--- config.mk ---
export PLATFORM = asap7
export DESIGN_NAME = branch_predict_resolve
export DESIGN_NICKNAME = d
export VERILOG_FILES = /design/src/rtl/riscv_branch_pkg.sv /design/src/rtl/branch_compare.sv /design/src/rtl/branch_predict_resolve.sv
export SDC_FILE = /design/constraint.sdc
export NUM_CORES = 1
export LEC_CHECK = 0
export BUFFER_PORTS_ARGS = -buffer_cell BUFx2_ASAP7_75t_R
export CORE_MARGIN = 2.5
export CORE_UTILIZATION = 54
export CORNER = WC
export CTS_BUF_LIST = BUFx4_ASAP7_75t_R
export CTS_CLUSTER_SIZE = 40
export DETAILED_ROUTE_END_ITERATION = 16
export PLACE_DENSITY = 0.81
export SYNTH_ARGS = -nofsm -noshare
export SYNTH_HDL_FRONTEND = slang
export SYNTH_SLANG_ARGS = --single-unit
--- constraint.sdc ---
# times in ps, capacitances in fF
create_clock -name clk_in -period 825 [get_ports clk_in]
set_input_delay 206.25 -clock clk_in [delete_from_list [all_inputs] [get_ports clk_in]]
set_output_delay 206.25 -clock clk_in [all_outputs]
set_load 1 [all_outputs]
--- src/rtl/riscv_branch_pkg.sv ---
// Shared RV32 branch encodings: opcode[6:2] values and conditional-branch funct3 codes.
package riscv_branch_pkg;

  localparam logic [4:0] OPC_BRANCH = 5'b11000;
  localparam logic [4:0] OPC_JAL    = 5'b11011;

  localparam logic [2:0] BEQ  = 3'b000;
  localparam logic [2:0] BNE  = 3'b001;
  localparam logic [2:0] BLT  = 3'b100;
  localparam logic [2:0] BGE  = 3'b101;
  localparam logic [2:0] BLTU = 3'b110;
  localparam logic [2:0] BGEU = 3'b111;

  // funct3 010/011 are not branches, so they neither train nor count
  function automatic logic is_cond_funct3(input logic [2:0] funct3);
    return (funct3 != 3'b010) && (funct3 != 3'b011);
  endfunction

endpackage

--- src/rtl/branch_compare.sv ---
// Combinational branch condition evaluation for JAL and the six conditional branches.
module branch_compare
  import riscv_branch_pkg::*;
#(
  parameter int XLEN = 32
) (
  input  logic [4:0]      opcode,
  input  logic [2:0]      funct3,
  input  logic [XLEN-1:0] rs1,
  input  logic [XLEN-1:0] rs2,
  output logic            taken
);

  always_comb begin
    taken = 1'b0;
    if (opcode == OPC_JAL) begin
      taken = 1'b1;
    end else if (opcode == OPC_BRANCH) begin
      case (funct3)
        BEQ:     taken = (rs1 == rs2);
        BNE:     taken = (rs1 != rs2);
        BLT:     taken = ($signed(rs1) <  $signed(rs2));
        BGE:     taken = ($signed(rs1) >= $signed(rs2));
        BLTU:    taken = (rs1 <  rs2);
        BGEU:    taken = (rs1 >= rs2);
        default: taken = 1'b0;
      endcase
    end
  end

endmodule

--- src/rtl/branch_predict_resolve.sv ---
// Fetch-stage saturating-counter direction predictor combined with execute-stage
// branch resolution, table training, mispredict flush pulse and performance counters.
module branch_predict_resolve
  import riscv_branch_pkg::*;
#(
  parameter int XLEN        = 32,
  parameter int BHT_ENTRIES = 64,
  parameter int CTR_BITS    = 2,
  parameter int PC_LSB      = 2
) (
  input  logic            clk_in,
  input  logic            rst_n_in,
  input  logic            lookup_valid_in,
  input  logic [XLEN-1:0] lookup_pc_in,
  output logic            predict_valid_out,
  output logic            predict_taken_out,
  input  logic            ex_valid_in,
  input  logic [XLEN-1:0] ex_pc_in,
  input  logic [4:0]      opcode_6_to_2_in,
  input  logic [2:0]      funct3_in,
  input  logic [XLEN-1:0] rs1_in,
  input  logic [XLEN-1:0] rs2_in,
  input  logic            ex_pred_taken_in,
  output logic            branch_taken_out,
  output logic            mispredict_out,
  output logic [31:0]     branch_count_out,
  output logic [31:0]     mispredict_count_out
);

  localparam int IDX_W = $clog2(BHT_ENTRIES);
  localparam logic [CTR_BITS-1:0] CTR_MAX  = {CTR_BITS{1'b1}};
  localparam logic [CTR_BITS-1:0] CTR_ONE  = CTR_BITS'(1);
  localparam logic [CTR_BITS-1:0] CTR_INIT = CTR_BITS'((1 << (CTR_BITS - 1)) - 1);
  localparam logic [31:0]         CNT_MAX  = 32'hFFFF_FFFF;
  localparam logic [31:0]         CNT_ONE  = 32'd1;

  logic [CTR_BITS-1:0] bht [BHT_ENTRIES];

  logic [IDX_W-1:0]    lookup_idx;
  logic [IDX_W-1:0]    update_idx;
  logic [CTR_BITS-1:0] update_cur;
  logic [CTR_BITS-1:0] update_next;
  logic                cmp_taken;
  logic                resolved_taken;
  logic                is_update;
  logic                is_jal;
  logic                mismatch;

  logic                predict_valid_q;
  logic                predict_taken_q;
  logic                mispredict_q;
  logic [31:0]         branch_cnt;
  logic [31:0]         mispredict_cnt;

  logic                unused_pc_bits;

  assign unused_pc_bits = ^{lookup_pc_in, ex_pc_in};

  assign lookup_idx = lookup_pc_in[PC_LSB +: IDX_W];
  assign update_idx = ex_pc_in[PC_LSB +: IDX_W];

  branch_compare #(
    .XLEN (XLEN)
  ) u_compare (
    .opcode (opcode_6_to_2_in),
    .funct3 (funct3_in),
    .rs1    (rs1_in),
    .rs2    (rs2_in),
    .taken  (cmp_taken)
  );

  assign resolved_taken = ex_valid_in & cmp_taken;
  assign is_update      = ex_valid_in && (opcode_6_to_2_in == OPC_BRANCH)
                          && is_cond_funct3(funct3_in);
  assign is_jal         = ex_valid_in && (opcode_6_to_2_in == OPC_JAL);
  assign mismatch       = (is_update || is_jal) && (resolved_taken != ex_pred_taken_in);

  always_comb begin
    update_cur  = bht[update_idx];
    update_next = update_cur;
    if (resolved_taken) begin
      if (update_cur != CTR_MAX) update_next = update_cur + CTR_ONE;
    end else begin
      if (update_cur != '0) update_next = update_cur - CTR_ONE;
    end
  end

  // Register array rather than a RAM so reset can clear every entry at once
  always_ff @(posedge clk_in or negedge rst_n_in) begin
    if (!rst_n_in) begin
      for (int i = 0; i < BHT_ENTRIES; i++) bht[i] <= CTR_INIT;
    end else if (is_update) begin
      bht[update_idx] <= update_next;
    end
  end

  // Read sees the pre-update entry when lookup and update collide
  always_ff @(posedge clk_in or negedge rst_n_in) begin
    if (!rst_n_in) begin
      predict_valid_q <= 1'b0;
      predict_taken_q <= 1'b0;
    end else begin
      predict_valid_q <= lookup_valid_in;
      if (lookup_valid_in) predict_taken_q <= bht[lookup_idx][CTR_BITS-1];
    end
  end

  always_ff @(posedge clk_in or negedge rst_n_in) begin
    if (!rst_n_in) begin
      mispredict_q   <= 1'b0;
      branch_cnt     <= '0;
      mispredict_cnt <= '0;
    end else begin
      mispredict_q <= mismatch;
      if (is_update && branch_cnt != CNT_MAX) branch_cnt <= branch_cnt + CNT_ONE;
      if (mismatch && mispredict_cnt != CNT_MAX) mispredict_cnt <= mispredict_cnt + CNT_ONE;
    end
  end

  assign predict_valid_out    = predict_valid_q;
  assign predict_taken_out    = predict_taken_q;
  assign branch_taken_out     = resolved_taken;
  assign mispredict_out       = mispredict_q;
  assign branch_count_out     = branch_cnt;
  assign mispredict_count_out = mispredict_cnt;

endmodule

==> results of run 1 <==
-- stage by stage --
stage | total power [W] | hold slack, ps
finish | 0.0004128 | 84.17
global route | 0.0004256 | 75.43
CTS | 0.0004134 | 81.06
detailed placement | 0.0003029 | 92.27
global placement | 0.0003015 | 88.97
floorplan | 0.0002728 | 85.92
-- routing by layer --
metal	global-route usage (%)	share of wire (%)	vias to the layer above
M1	-	-	4853
M2	19.33	31	7118
M3	18.90	49	1046
M4	5.892	19	89
M5	1.585	1.5	4
M6	0	0.024	0
M7	0	0	-
-- power by group --
part	switching [W]	internal (W)	leakage, nW	total (W)
combinational	0.0000542	0.0000449	1790	0.000101
sequential	0.00000618	0.000191	569	0.000197
clock	0.0000762	0.0000383	48.1	0.000115
total	0.000137	0.000274	2400	0.000413
-- final timing paths --
path | from | to | slack [ps] | cells past startpoint
max | rs2_in[18] | branch_taken_out | -66 | 11
min | rst_n_in | bht[43]$_DFFE_PN0P_ | 84 | 1
max reg2reg | mispredict_count_out[3]$_DFFE_PN0P_ | mispredict_count_out[25]$_DFFE_PN0P_ | 60 | 13
min reg2reg | branch_count_out[27]$_DFFE_PN0P_ | branch_count_out[27]$_DFFE_PN0P_ | 91 | 1
max in group asynchronous | rst_n_in | bht[118]$_DFFE_PN1P_ | 481 | 2
min in group clk_in | lookup_valid_in | predict_valid_out$_DFF_PN0_ | 84 | 1
-- critical path: cells and delay by family --
| kind | cells | cell delay (ps) |
|---|---|---|
| buffers and inverters | 2 | 52 |
| AO/OA/AOI/OAI | 5 | 257 |
| XOR/XNOR | 1 | 31 |
| AND/OR/NAND/NOR | 3 | 136 |
-- what timing repair did --
item | in CTS | in global routing
hold endpoints to repair | 0 | 0
endpoints found under the setup margin | 1 | 1
pin swaps | 13 | 6
resized for setup | 18 | 2
setup buffers | 2 | 0
-- sequential cells by signal, indices dropped and copies added, names as in the netlist --
name,flops
bht,128
branch_count_out,32
mispredict_count_out,32
mispredict_out,1
predict_taken_out,1
predict_valid_out,1
-- Yosys cell counts, types with 10 or more instances --
cell / instances
XNOR2x1_ASAP7_75t_R: 15
MAJx2_ASAP7_75t_R: 10
AND2x2_ASAP7_75t_R: 78
DFFASRHQNx1_ASAP7_75t_R: 195
BUFx2_ASAP7_75t_R: 46
INVx1_ASAP7_75t_R: 132
NOR2x1_ASAP7_75t_R: 60
AND3x1_ASAP7_75t_R: 33
NAND2x1_ASAP7_75t_R: 158
AO21x1_ASAP7_75t_R: 88
AND4x1_ASAP7_75t_R: 16
OR3x1_ASAP7_75t_R: 54
OAI21x1_ASAP7_75t_R: 12
OA22x2_ASAP7_75t_R: 16
OA211x2_ASAP7_75t_R: 24
OR2x2_ASAP7_75t_R: 20
XNOR2x2_ASAP7_75t_R: 48
OA21x2_ASAP7_75t_R: 113
OAI22x1_ASAP7_75t_R: 50
OR4x1_ASAP7_75t_R: 15
-- layout make-up --
type / instances / area, um2
Inverter: 135 / 5.949
Clock inverter: 13 / 1.283
Sequential cell: 195 / 73.92
Clock buffer: 19 / 1.939
Tie cell: 195 / 8.529
Fill cell: 1576 / 114.9
Tap cell: 132 / 3.849
Multi-Input combinational cell: 878 / 92.71
Timing Repair Buffer: 232 / 19.26
-- kinds of logic after synthesis --
logic type | count (synthesis) | synth area share, %
compound gates | 332 | 21.23
buf+inv | 196 | 6.295
fa+ha+maj | 10 | 0.7377
flops | 195 | 41.56
other cells | 1 | 0.02459
xor+xnor | 63 | 5.803
simple gates | 473 | 24.35
==> results by stage, run 1 <==
Timing:
- Subtracting the final worst setup slack from the clock period gives 890.8 ps.
- The final number of setup-violating endpoints is 1.
- Adding up every negative setup slack in the final design gives -65.85 ps.
- The number of hold violations in the final report is 0.
- Measured against its own limit, the worst slew margin works out to 24.81%.
- The final-report max-slew violation count is 0.
- Setup repair after global routing could not meet its margin everywhere.
- The maximum clock frequency is 1.123 GHz.
- The setup clock skew after layout is 11.45 ps.
- For the pin with the worst max-slew slack, the measured transition is 240.6 ps.
- The period utilization is 108.0%.
- The worst path setup slack after routing is -65.85 ps.

Global routing:
- The global-route congestion overflow total is 0.
- The global-route wire length before repair is 6417 um.
- Entering global routing, the biggest net connects 70 pins.
- The via count of the first global-routing pass came to 12168.
- The total global routing track utilization is 9.357%.

Placement:
- The routability congestion estimate is 0.5664.
- The number of port buffers is 156.
- The placed instances occupy a cell area of 203.2 um2.
- The count of placed standard cells including taps is 1765.
- At the placement stage, the worst setup path has a slack of -82.39 ps.
- The sum of net half-perimeters after detailed placement is 3059 um.

Synthesis:
- The register area share after synthesis is 41.56%.
- The share of synthesized flip-flops with an asynchronous set or reset is 100.0%.
- The dominant synthesized flop cell is DFFASRHQNx1_ASAP7_75t_R.
- The library cell with the largest summed area after synthesis is DFFASRHQNx1_ASAP7_75t_R.
- In this run the mean area of a mapped cell was 0.1401 um2.
- The count of synthesis-stage warnings from yosys is 1.
- The mapped netlist covers 177.9 um2.
- The synthesized flop and latch total is 195.
- After synthesis, the largest area contributor takes up 41.56% of total cell area.
- Ranked by total cell area, the synthesized netlist is headed by DFFASRHQNx1_ASAP7_75t_R 42%, NAND2x1_ASAP7_75t_R 7.8%, OA21x2_ASAP7_75t_R 6.5%, AO21x1_ASAP7_75t_R 4.3%, XNOR2x2_ASAP7_75t_R 4.3%.
- The number of distinct library cells after synthesis is 47.
- The number of instances in the synthesized netlist is 1270.

Worst setup path:
- Walking the worst path, the cells encountered are BUFx2, XNOR2x1, OA211x2, AO22x1, AO221x2, AOI211x1, AND4x2, AO221x2, OR3x1, AND2x4, BUFx6f.
- For the worst setup path, the data required time is 619 ps.
- For the worst setup path, the data arrival time is 685 ps.
- Of all nets on the critical path, the largest fanout is 3.
- The cell that appears most often on the critical path is AO221x2_ASAP7_75t_R.
- STA classifies the critical path endpoint as a primary output.
- The critical path is of the in -> out type.
- The largest single stage delay on the critical path is 70 ps.
- The cell with the largest stage delay on the worst path is AND4x2_ASAP7_75t_R.
- The startpoint type of the worst setup path is an input port.

Routing:
- Dividing the detail-routed via count by the number of cells gives 7.287.
- Dividing the detail-routed wire length by the instance count gives 2.340 um.
- Wires add up to 4210 um.
- For this block, wires on M2 add up to 1300 um.
- For this block, the initial DRC count from the detailed router was 257.
- Before antenna repair, the detailed router went through 4 iterations.
- The count of vias placed by the detailed router is 13110.
- The final antenna-violating net count is 0.
- The detailed-route DRC error count is 0.
- The amount of wire on M3 after detailed routing is 2046 um.
- Detailed routing placed a total of 798 um of wire on M4.

Finish:
- The number of non-filler instances in the completed layout is 1799.
- Leaving out fill and tap cells, the most frequent cells in the layout are 201 x BUFx2_ASAP7_75t_R, 195 x DFFASRHQNx1_ASAP7_75t_R, 195 x TIEHIx1_ASAP7_75t_R.
- For this run, the share of the core covered by cells in the final layout is 64.35%.
- The leading cell type in the layout, fill and taps excluded is BUFx2_ASAP7_75t_R.
- The area of all placed cells without fillers is 207.4 um2.
- The area growth from synthesis to layout is 16.62%.
- Cells with a size suffix above 1 make up 36.41% of the layout.
- The net total in the final layout is 1795.
- 0 antenna diodes ended up in the layout.

Outcome:
- The flow ran to the end, but the final reports show violations.
- The final reports fail on setup timing.

Clock network:
- The clock sink count is 195.
- The H-tree was split into 4 levels.
- In this run, post-CTS hold repair placed 0 buffers.
- The maximum root-to-sink buffer count is 2.
- The CTS tree is built.
- The root buffer cell is BUFx4_ASAP7_75t_R.
- In this run, CTS created clock tree buffers numbering 17.
- The latest clock arrival within the worst-skew pair is 121 ps.
- Clock-pin slew was measured on the worst setup and hold paths at 41 ps.

Job:
- The number of maximum-capacitance constraint violations is 0.

Floorplanning:
- The die boundary width is 23.15 um.
- The initialized floorplan defines 66 standard-cell rows.
- The floorplan step defined a die boundary enclosing 535.9 um2.
- For this configuration, the core starts out at a cell density of 55.18%.
- In this run the count of I/O pins placed on the die edge is 209.
- The area inside the core boundary is 322.4 um2.
- The die is 23.15 um tall.

Power and ir drop:
- Power spread over the standard cell area amounts to 1990 mW/mm2.
- The analysis attributes to cell leakage a power of 2403 nW.
- The worst voltage drop across the vdd grid is 1.128 mV.

Worst hold path:
- The worst hold path belongs to the class in -> async.
Note: power is estimated with default switching activity, not from simulation.
==> inputs of run 2 (changes only) <==
--- a/config.mk
+++ b/config.mk
@@ -12,7 +12,10 @@
 export CTS_BUF_LIST = BUFx4_ASAP7_75t_R
 export CTS_CLUSTER_SIZE = 40
 export DETAILED_ROUTE_END_ITERATION = 16
-export PLACE_DENSITY = 0.81
+export PLACE_DENSITY = 0.8
+export REMOVE_ABC_BUFFERS = 1
 export SYNTH_ARGS = -nofsm -noshare
 export SYNTH_HDL_FRONTEND = slang
+export SYNTH_HIERARCHICAL = 1
+export SYNTH_MINIMUM_KEEP_SIZE = 0
 export SYNTH_SLANG_ARGS = --single-unit
==> run 2 against run 1 <==
The run still ends with setup timing unresolved. Synthesized cell count grew 12%. Routed wire length grew 8.9%. Via count grew 13%. Sequential power shrank 16%. Design area grew 9.0%. Maximum frequency shrank 3.0%. Highest routed layer is now M5.
==> results by stage, run 2 <==
Outcome:
- The flow ran to the end, but the final reports show violations.
- The checks that failed: setup timing.

Timing:
- The final number of setup-violating endpoints is 33 (+32).
- The worst path setup slack after routing is -93.77 ps (-27.92 ps).
- The final-report max-slew violation count came to 0 (unchanged).
- The setup clock skew after layout is 10.21 ps (-1.236 ps).
- The remaining max-slew budget at the tightest pin is 23.76% (-1.0 points).
- The maximum clock frequency was 1.088 GHz (-3.0%).
- The number of hold violations in the final report is 0 (unchanged).
- The period utilization is 111.4% (+3.4 points).
- The shortest period the worst path allows is 918.8 ps (+27.92 ps).
- The total negative slack came to -2237 ps (-2171 ps).
- The minimum hold slack is 87.23 ps (+3.065 ps).
- The pin slew with the least headroom to its limit is 244.0 ps (+3.340 ps).
- Setup repair after global routing could not meet its margin everywhere.

Global routing:
- The global-route congestion overflow total is 0 (unchanged).
- The total global routing track utilization came to 9.556% (+0.20 points).
- The global-route wire length before repair is 7040 um (+9.7%).
- The pin count of the biggest net entering global routing is 65 (-7.1%).
- The via count of the first global-routing pass is 13520 (+11%).

Synthesis:
- The register area share after synthesis is 38.64% (-2.9 points).
- The most common cell in the synthesized netlist is NAND2x1_ASAP7_75t_R.
- Yosys attributes the largest share of cell area to DFFASRHQNx1_ASAP7_75t_R 39%, NAND2x1_ASAP7_75t_R 9.8%, OA21x2_ASAP7_75t_R 8.2%, XNOR2x2_ASAP7_75t_R 5.6%, AO21x1_ASAP7_75t_R 5.2%.
- The synthesized design spends more area on one cell type than any other, namely DFFASRHQNx1_ASAP7_75t_R.
- The share of the synthesized area in the top cell type was 38.64% (-2.9 points).
- The number of instances in the synthesized netlist is 1423 (+12%).
- The commonest cells after synthesis are 215 x NAND2x1_ASAP7_75t_R, 195 x DFFASRHQNx1_ASAP7_75t_R, 179 x INVx1_ASAP7_75t_R.
- The average cell area after synthesis is 0.1344 um2 (-4.0%).
- The post-synthesis instance area is 191.3 um2 (+7.5%).
- The share of synthesized flip-flops with an asynchronous set or reset is 100.0% (unchanged).
- The synthesized flop and latch total is 195 (unchanged).
- The count of synthesis-stage warnings from yosys was 33 (+32).
- In the synthesized netlist the dominant register cell turns out to be DFFASRHQNx1_ASAP7_75t_R.
- The number of distinct library cells after synthesis is 50 (+6.4%).

Power and ir drop:
- The worst voltage drop across the vdd grid is 0.8653 mV (-23%).
- The register share of total power is 44.3% (-3.5 points).
- The total power divided by cell area is 1650 mW/mm2 (-17%).
- The fraction of power consumed by combinational cells is 26.7% (+2.3 points).
- The internal power component was 0.0002414 W (-12%).
- The clock group share of total power is 29.0% (+1.2 points).
- The switching power of the nets is 0.0001291 W (-5.5%).
- The switching power as a share of total power came to 34.61% (+1.5 points).
- The leakage power of the design is 2543 nW (+5.8%).

Finish:
- In the layout the commonest cells are 236 x BUFx2_ASAP7_75t_R, 213 x NAND2x1_ASAP7_75t_R, 195 x DFFASRHQNx1_ASAP7_75t_R, 195 x TIEHIx1_ASAP7_75t_R, 179 x INVx1_ASAP7_75t_R.
- Counting flops per register, the top entry is bht.
- The area of all placed cells without fillers is 226.1 um2 (+9.0%).
- The net total in the final layout came to 2006 (+12%).
- The antenna cell count is 0 (unchanged).
- The area growth from synthesis to layout is 18.20%.
- The flip-flop count of the largest register after layout was 128 (unchanged).
- The leading cell type in the layout, fill and taps excluded is BUFx2_ASAP7_75t_R.
- The fraction of final layout cells sized beyond drive strength 1 is 39.55% (+3.1 points).
- The number of non-filler instances in the completed layout is 2012 (+12%).

Routing:
- The total wire length after detailed routing was 4583 um (+8.9%).
- The ratio of routed vias to standard cells is 7.391 (+1.4%).
- The final antenna-violating net count came to 0 (unchanged).
- The number of design-rule violations left by the first detailed-router iteration was 327 (+27%).
- The detailed-route DRC error count was 0 (unchanged).
- The routed length per placed instance is 2.278 um (-2.7%).
- The count of vias placed by the detailed router was 14870 (+13%).
- The iteration count of the initial detailed-routing pass came to 4 (unchanged).

Floorplanning:
- The row count is 68 (+3.0%).
- The number of top-level design ports is 209 (unchanged).
- The die boundary width came to 23.82 um (+2.9%).
- The initial cell density of the core is 55.61% (+0.43 points).
- The vertical die dimension is 23.82 um (+2.9%).
- The area inside the core boundary was 344.0 um2 (+6.7%).
- The die area is 567.4 um2 (+5.9%).

Clock network:
- The latest clock arrival within the worst-skew pair is 119 ps (-2 ps).
- The tree is rooted in a BUFx4_ASAP7_75t_R.
- The CTS H-tree depth is 4 (unchanged).
- The clock-pin transition on the worst setup and hold timing paths is 44 ps (+2 ps).
- The cts-stage hold buffer count is 0 (unchanged).
- The maximum root-to-sink buffer count is 2 (unchanged).
- TritonCTS built the clock tree.
- The clock sink count is 195 (unchanged).
- The TritonCTS buffer count was 17 (unchanged).

Job:
- The number of maximum-capacitance constraint violations came to 0 (unchanged).

Worst setup path:
- The data arrival time of the critical path came to 1006 ps (+322 ps).
- The required time reported for the critical path endpoint is 912 ps (+294 ps).
- The start-to-end type of the worst setup path is in -> reg.
- The startpoint type of the worst setup path is an input port.
- Walking the worst path, the cells encountered are BUFx2, XNOR2x1, AND4x2, NAND3x1, OR4x1, AO21x1, OA211x2, XNOR2x1, AND5x1, OR3x1, AND2x2, BUFx3, XOR2x2, OA211x2, AND3x4, NAND2x2, BUFx6f, OR3x1, OA21x2, NOR2x1.
- The family with the most delay on the worst path is simple AND/OR/NAND/NOR gates.
- The worst setup path is captured at a flop.
- The largest individual stage delay along the critical path comes from the cell OR4x1_ASAP7_75t_R.
- The flop-to-flop setup slack came to 155 ps (+95 ps).
- The count of buffering cells on the critical path with inverters included is 3 (+1).
- The largest stage delay on the critical path is 71 ps (about the same).
- The critical-path maximum fanout is 4 (+1).

Placement:
- The count of placed standard cells including taps was 1970 (+12%).
- The number of port buffers is 156 (unchanged).
- The pre-CTS worst setup slack is -222.1 ps (-139.7 ps).
- The routability congestion estimate is 0.5789 (+2.2%).
- The placement-stage cell area is 219.6 um2 (+8.1%).
- The sum of net half-perimeters after detailed placement is 3451 um (+13%).

Worst hold path:
- The worst hold path belongs to the class reg -> reg.
[run 2: path summary, 6_finish.rpt]
| path | startpoint | to | depth (start not counted) |
|---|---|---|---|
| max reg2reg | branch_count_out[25]$_DFFE_PN0P_ | branch_count_out[26]$_DFFE_PN0P_ | 8 |
| min reg2reg | branch_count_out[31]$_DFFE_PN0P_ | branch_count_out[31]$_DFFE_PN0P_ | 1 |
| min in group asynchronous | rst_n_in | bht[69]$_DFFE_PN0P_ | 1 |
| max | rs1_in[30] | mispredict_count_out[9]$_DFFE_PN0P_ | 20 |
| max in group asynchronous | rst_n_in | bht[120]$_DFFE_PN1P_ | 2 |
| min | branch_count_out[31]$_DFFE_PN0P_ | branch_count_out[31]$_DFFE_PN0P_ | 1 |
[run 2: cell families (layout without fill, tap and decap cells)]
kind of cell | after synthesis | after routing | synth area share (%)
buffers and inverters | 253 | 512 | 7.583
XOR/XNOR | 79 | 79 | 6.676
AND/OR/NAND/NOR | 459 | 459 | 21.85
other | 1 | 195 | 0.02286
flip-flops | 195 | 195 | 38.64
AO/OA/AOI/OAI | 427 | 427 | 24.60
adder cells (fa/ha/maj) | 9 | 9 | 0.6250
[run 2: stage by stage]
step           util (%)  total power [W]
4_1_cts           65.47        0.0003715
3_5_place_dp      63.82        0.0002668
5_1_grt           65.73        0.0003836
3_3_place_gp      63.82        0.0002659
6_report          65.73        0.0003730
2_1_floorplan         -        0.0002267
[run 2: final cells by class]
class                      instances  area, um2
tap                              136      3.966
clock buffer                      18      1.837
clock inverter                    12     0.8602
timing repair buffer             300      25.27
inverter                         182      8.034
tie                              195      8.529
fill                            1778      117.9
sequential                       195      73.92
multi-input combinational        974      103.7
[run 2: timing repair]
action	in CTS	in global routing
setup buffers	8	8
gates resized for setup	68	22
setup endpoints to repair	31	32
pin swaps	39	30
[run 2: power groups by stage]
stage	registers, W	clock network, W	logic, W
after global routing	0.000165	0.000114	0.000104
final	0.000165	0.000108	0.0000996
after global placement	0.000170	0	0.0000956
after floorplan	0.000170	0	0.0000567
after CTS	0.000165	0.000108	0.0000980
after detailed placement	0.000170	0	0.0000964
[run 2: routing by layer]
metal  GRT usage (%)  up-vias  wire length [um]
M5             2.024        0               133
M6                 0        0                 0
M4             4.031      120               691
M3             20.00     1104              2290
M7                 0        -                 0
M2             20.36     8157              1468
M1                 -     5489                 -
==> inputs of run 3 (changes only) <==
--- a/config.mk
+++ b/config.mk
@@ -5,14 +5,15 @@
 export SDC_FILE = /design/constraint.sdc
 export NUM_CORES = 1
 export LEC_CHECK = 0
+export ABC_AREA = 1
 export BUFFER_PORTS_ARGS = -buffer_cell BUFx2_ASAP7_75t_R
 export CORE_MARGIN = 2.5
-export CORE_UTILIZATION = 54
+export CORE_UTILIZATION = 55
 export CORNER = WC
 export CTS_BUF_LIST = BUFx4_ASAP7_75t_R
 export CTS_CLUSTER_SIZE = 40
 export DETAILED_ROUTE_END_ITERATION = 16
-export PLACE_DENSITY = 0.8
+export PLACE_DENSITY = 0.81
 export REMOVE_ABC_BUFFERS = 1
 export SYNTH_ARGS = -nofsm -noshare
 export SYNTH_HDL_FRONTEND = slang
==> run 3 against run 2 <==
The flow now finishes without violations. Via count rose by 4.6%. Combinational power is 13% higher. Clock skew is 1.4 ps higher. Design area is 9.7% higher. Routed wire length rose by 0.94%. Worst setup slack improved by 120 ps. Sequential share of layout area decreased by 2.9 points. Final cell count is 15% higher. Non-clock buffer count fell by 61. Area after synthesis up 15%. Critical endpoint is now branch_taken_out.
==> results by stage, run 3 <==
Finish:
- The flip-flop count of the largest register after layout is 128 (unchanged).
- The area of all placed cells without fillers is 248.1 um2 (+9.7%).
- The leading cell type in the layout, fill and taps excluded is INVx1_ASAP7_75t_R.
- Counting flops per register, the top entry is bht.
- The antenna cell count was 0 (unchanged).
- The count of fill cells added during filler insertion is 2088 (+17%).
- The fraction of final layout cells sized beyond drive strength 1 is 22.54% (-17 points).
- The area growth from synthesis to layout is 12.77%.
- Leaving out fill and tap cells, the most frequent cells in the layout are 290 x INVx1_ASAP7_75t_R, 252 x NOR2x1_ASAP7_75t_R, 215 x NAND2x1_ASAP7_75t_R.
- The net total in the final layout came to 2293 (+14%).

Placement:
- The routability congestion estimate is 0.5873 (+1.5%).
- The placement-stage cell area is 243.6 um2 (+11%).
- The number of port buffers came to 156 (unchanged).
- The sum of net half-perimeters after detailed placement is 3676 um (+6.5%).

Floorplanning:
- The die area is 624.9 um2 (+10%).
- The vertical die dimension is 25.00 um (+4.9%).
- The number of top-level design ports is 209 (unchanged).
- The area inside the core boundary is 392.7 um2 (+14%).
- The row count is 73 (+7.4%).
- The initial cell density of the core is 56.01% (+0.40 points).
- The die boundary width is 25.00 um (+4.9%).

Timing:
- The final-report max-slew violation count came to 0 (unchanged).
- The number of hold violations in the final report is 0 (unchanged).
- The maximum clock frequency is 1.248 GHz (+15%).
- The remaining max-slew budget at the tightest pin is 28.81% (+5.0 points).
- The minimum hold slack is 77.76 ps (-9.470 ps).
- Setup repair after global routing left no endpoint under its margin.
- The setup clock skew after layout came to 11.62 ps (+1.407 ps).
- The period utilization is 97.13% (-14 points).
- The final number of setup-violating endpoints came to 0 (-100%).
- The pin slew with the least headroom to its limit is 227.8 ps (-16.14 ps).
- The shortest period the worst path allows is 801.3 ps (-117.4 ps).

Power and ir drop:
- The leakage power of the design is 2505 nW (-1.5%).
- The total power divided by cell area came to 1556 mW/mm2 (-5.6%).
- The worst voltage drop across the vdd grid is 0.7394 mV (-15%).

Worst setup path:
- The startpoint type of the worst setup path is an input port.
- The required time reported for the critical path endpoint was 619 ps (-294 ps).
- On the critical path, the stage with the largest delay is an instance of XNOR2x1_ASAP7_75t_R.
- The flop-to-flop setup slack is 132 ps (-22 ps).
- The worst-case reg-to-reg path depth was 9 (+1).
- The largest stage delay on the critical path is 39 ps (-31 ps).
- The worst setup path is captured at a primary output.
- The signal on the critical path passes through BUFx2, XNOR2x1, NAND2x2, INVx2, NAND2x2, NOR2x2, NAND2x2, INVx2, AOI21x1, NOR2x1, AOI21x1, NAND2x1, OAI21x1, NAND2x2, AND2x4, BUFx3.
- The count of buffering cells on the critical path with inverters included is 4 (+1).
- The data arrival time of the critical path is 595 ps (-411 ps).
- The most numerous cell on the critical path is NAND2x2_ASAP7_75t_R.
- The reg-to-reg startpoint is branch_count_out[0]$_DFFE_PN0P_.
- The worst register-to-register path ends at branch_count_out[6]$_DFFE_PN0P_.
- The start-to-end type of the worst setup path is in -> out.
- The critical-path maximum fanout came to 3 (-1).
- Grouping stages by cell kind, the critical path spends the most delay in simple AND/OR/NAND/NOR gates.

Routing:
- The final antenna-violating net count is 0 (unchanged).
- The count of vias placed by the detailed router is 15547 (+4.6%).
- The ratio of routed vias to standard cells is 6.727 (-9.0%).
- The number of design-rule violations left by the first detailed-router iteration was 302 (-7.6%).
- The detailed-route DRC error count is 0 (unchanged).
- The iteration count of the initial detailed-routing pass is 4 (unchanged).
- The routed length per placed instance is 2.002 um (-12%).
- The total wire length after detailed routing came to 4626 um (+0.94%).

Synthesis:
- The share of the synthesized area in the top cell type is 33.61% (-5.0 points).
- Ranked by instance count, the synthesized netlist is headed by 291 x INVx1_ASAP7_75t_R, 252 x NOR2x1_ASAP7_75t_R, 215 x NAND2x1_ASAP7_75t_R.
- The count of synthesis-stage warnings from yosys is 33 (unchanged).
- The most common cell in the synthesized netlist is INVx1_ASAP7_75t_R.
- The register area share after synthesis came to 33.61% (-5.0 points).
- The dominant synthesized flop cell is DFFASRHQNx1_ASAP7_75t_R.
- Yosys attributes the largest share of cell area to DFFASRHQNx1_ASAP7_75t_R 34%, AOI21x1_ASAP7_75t_R 10%, NOR2x1_ASAP7_75t_R 10%, NAND2x1_ASAP7_75t_R 8.6%, INVx1_ASAP7_75t_R 5.8%.
- Summed over all instances, the cell type with the most area after synthesis is DFFASRHQNx1_ASAP7_75t_R.
- The share of synthesized flip-flops with an asynchronous set or reset is 100.0% (unchanged).
- The average cell area after synthesis came to 0.1251 um2 (-7.0%).
- The number of distinct library cells after synthesis came to 39 (-22%).
- The number of instances in the synthesized netlist is 1759 (+24%).
- The post-synthesis instance area is 220.0 um2 (+15%).
- The synthesized flop and latch total is 195 (unchanged).

Worst hold path:
- The path type of the worst min-delay path is in -> reg.
- The capture endpoint of the worst hold path is predict_valid_out$_DFF_PN0_.
- The hold path depth is 1 (unchanged).
- In this run the most critical hold path is launched from lookup_valid_in.

Clock network:
- The clock-pin transition on the worst setup and hold timing paths was 51 ps (+7 ps).
- The TritonCTS buffer count was 17 (unchanged).
- The clock sink count is 195 (unchanged).
- The cts-stage hold buffer count is 0 (unchanged).
- The CTS H-tree depth is 4 (unchanged).
- The number of buffers inserted to repair setup after CTS is 0 (-8).
- CTS placed an instance of BUFx4_ASAP7_75t_R at the clock tree root.
- The CTS tree is built.
- The latest clock arrival within the worst-skew pair was 129 ps (+10 ps).
- The maximum root-to-sink buffer count was 2 (unchanged).

Outcome:
- The flow ran to the end, and the final reports show no timing, DRC or antenna violations.

Global routing:
- The global-route congestion overflow total came to 0 (unchanged).
- The via count of the first global-routing pass came to 14613 (+8.1%).
- The total global routing track utilization came to 9.145% (-0.41 points).
- The pin count of the biggest net entering global routing came to 55 (-15%).
- The global-route wire length before repair came to 7349 um (+4.4%).

Job:
- The number of maximum-capacitance constraint violations was 0 (unchanged).
[run 3: cell count changes after synthesis, sizes merged, moves of 26 or more]
| cell | change |
|---|---|
| NAND3 | +30 |
| OAI21 | +33 |
| NOR2 | +231 |
| INV | +130 |
| XNOR2 | -48 |
| AND2 | +48 |
| XOR2 | +37 |
| OR3 | -26 |
| AOI21 | +190 |
| OA21 | -132 |
| AND3 | +50 |
| AO21 | -46 |
| OA211 | -68 |
[run 3: repair_timing]
action	4_1_cts	5_1_grt
endpoints found under the setup margin	1	1
gates resized for setup	2	1
pin swaps	8	5
[run 3: worst reg2reg max path, stage delays in order (launching register included)]
cell and delay [ps]:
DFFASRHQNx1_ASAP7_75t_R 129, NOR2x2_ASAP7_75t_R 33, AND3x1_ASAP7_75t_R 66, AND3x2_ASAP7_75t_R 72, AND2x4_ASAP7_75t_R 46, INVx2_ASAP7_75t_R 17, OAI21x1_ASAP7_75t_R 85, INVx2_ASAP7_75t_R 102
AND2x2_ASAP7_75t_R 70, XOR2x2_ASAP7_75t_R 51
[run 3: cell type report]
cell class | instances | area (um2) | area share (%)
Timing Repair Buffer | 239 | 18.71 | 7.541
Clock inverter | 15 | 2.712 | 1.093
Sequential cell | 195 | 73.92 | 29.80
Clock buffer | 17 | 1.735 | 0.6995
Multi-Input combinational cell | 1192 | 124.2 | 50.06
Inverter | 312 | 14.03 | 5.655
Tie cell | 195 | 8.529 | 3.439
Tap cell | 146 | 4.257 | 1.716
[run 3: kinds of logic (layout without fill, tap and decap cells)]
| group | Yosys count | count (layout) | share of synthesized area [%] |
|---|---|---|---|
| AO/OA/AOI/OAI | 358 | 358 | 18.17 |
| flip-flops | 195 | 195 | 33.61 |
| XOR/XNOR | 68 | 68 | 5.144 |
| AND/OR/NAND/NOR | 760 | 760 | 32.75 |
| other | 1 | 195 | 0.01988 |
| adder cells (fa/ha/maj) | 6 | 6 | 0.3579 |
| buffers and inverters | 371 | 583 | 9.956 |
[run 3: worst max path at each step]
| stage | slack [ps] | from | cells past startpoint | end |
|---|---|---|---|---|
| 6_report | 24 | rs2_in[22] | 16 | branch_taken_out |
| 5_1_grt | 2 | rs2_in[22] | 16 | branch_taken_out |
| 3_5_place_dp | -32 | rs2_in[22] | 21 | mispredict_count_out[9]$_DFFE_PN0P_ |
| 4_1_cts | 11 | rs2_in[22] | 16 | branch_taken_out |
| 2_1_floorplan | -228 | rs1_in[2] | 19 | bht[0]$_DFFE_PN1P_ |
| 3_3_place_gp | -24 | rs2_in[22] | 21 | mispredict_count_out[6]$_DFFE_PN0P_ |
[run 3: through the flow]
stage	instances	util (%)	TNS, ps	setup WS (ps)	power, W
floorplan	1894	-	-29234	-228.3	0.0002230
CTS	2311	63.14	0	10.95	0.0003873
global route	2311	63.16	0	1.514	0.0004009
finish	2311	63.16	0	23.66	0.0003861
global placement	2280	62.02	-1122	-23.51	0.0002602
detailed placement	2280	62.02	-1696	-31.90	0.0002618
[run 3: report_power, final]
group	internal (W)	switching, W
registers	0.000138	0.00000546
logic	0.0000432	0.0000681
clock network	0.0000403	0.0000883
total	0.000222	0.000162
[run 3: routing by layer]
layer,vias up,GRT usage (%),wire length (um)
M6,0,0,0
M4,101,4.898,689
M3,948,19.10,2335
M2,8457,18.70,1484
M7,-,0,0
M1,6039,-,-
M5,2,1.870,116
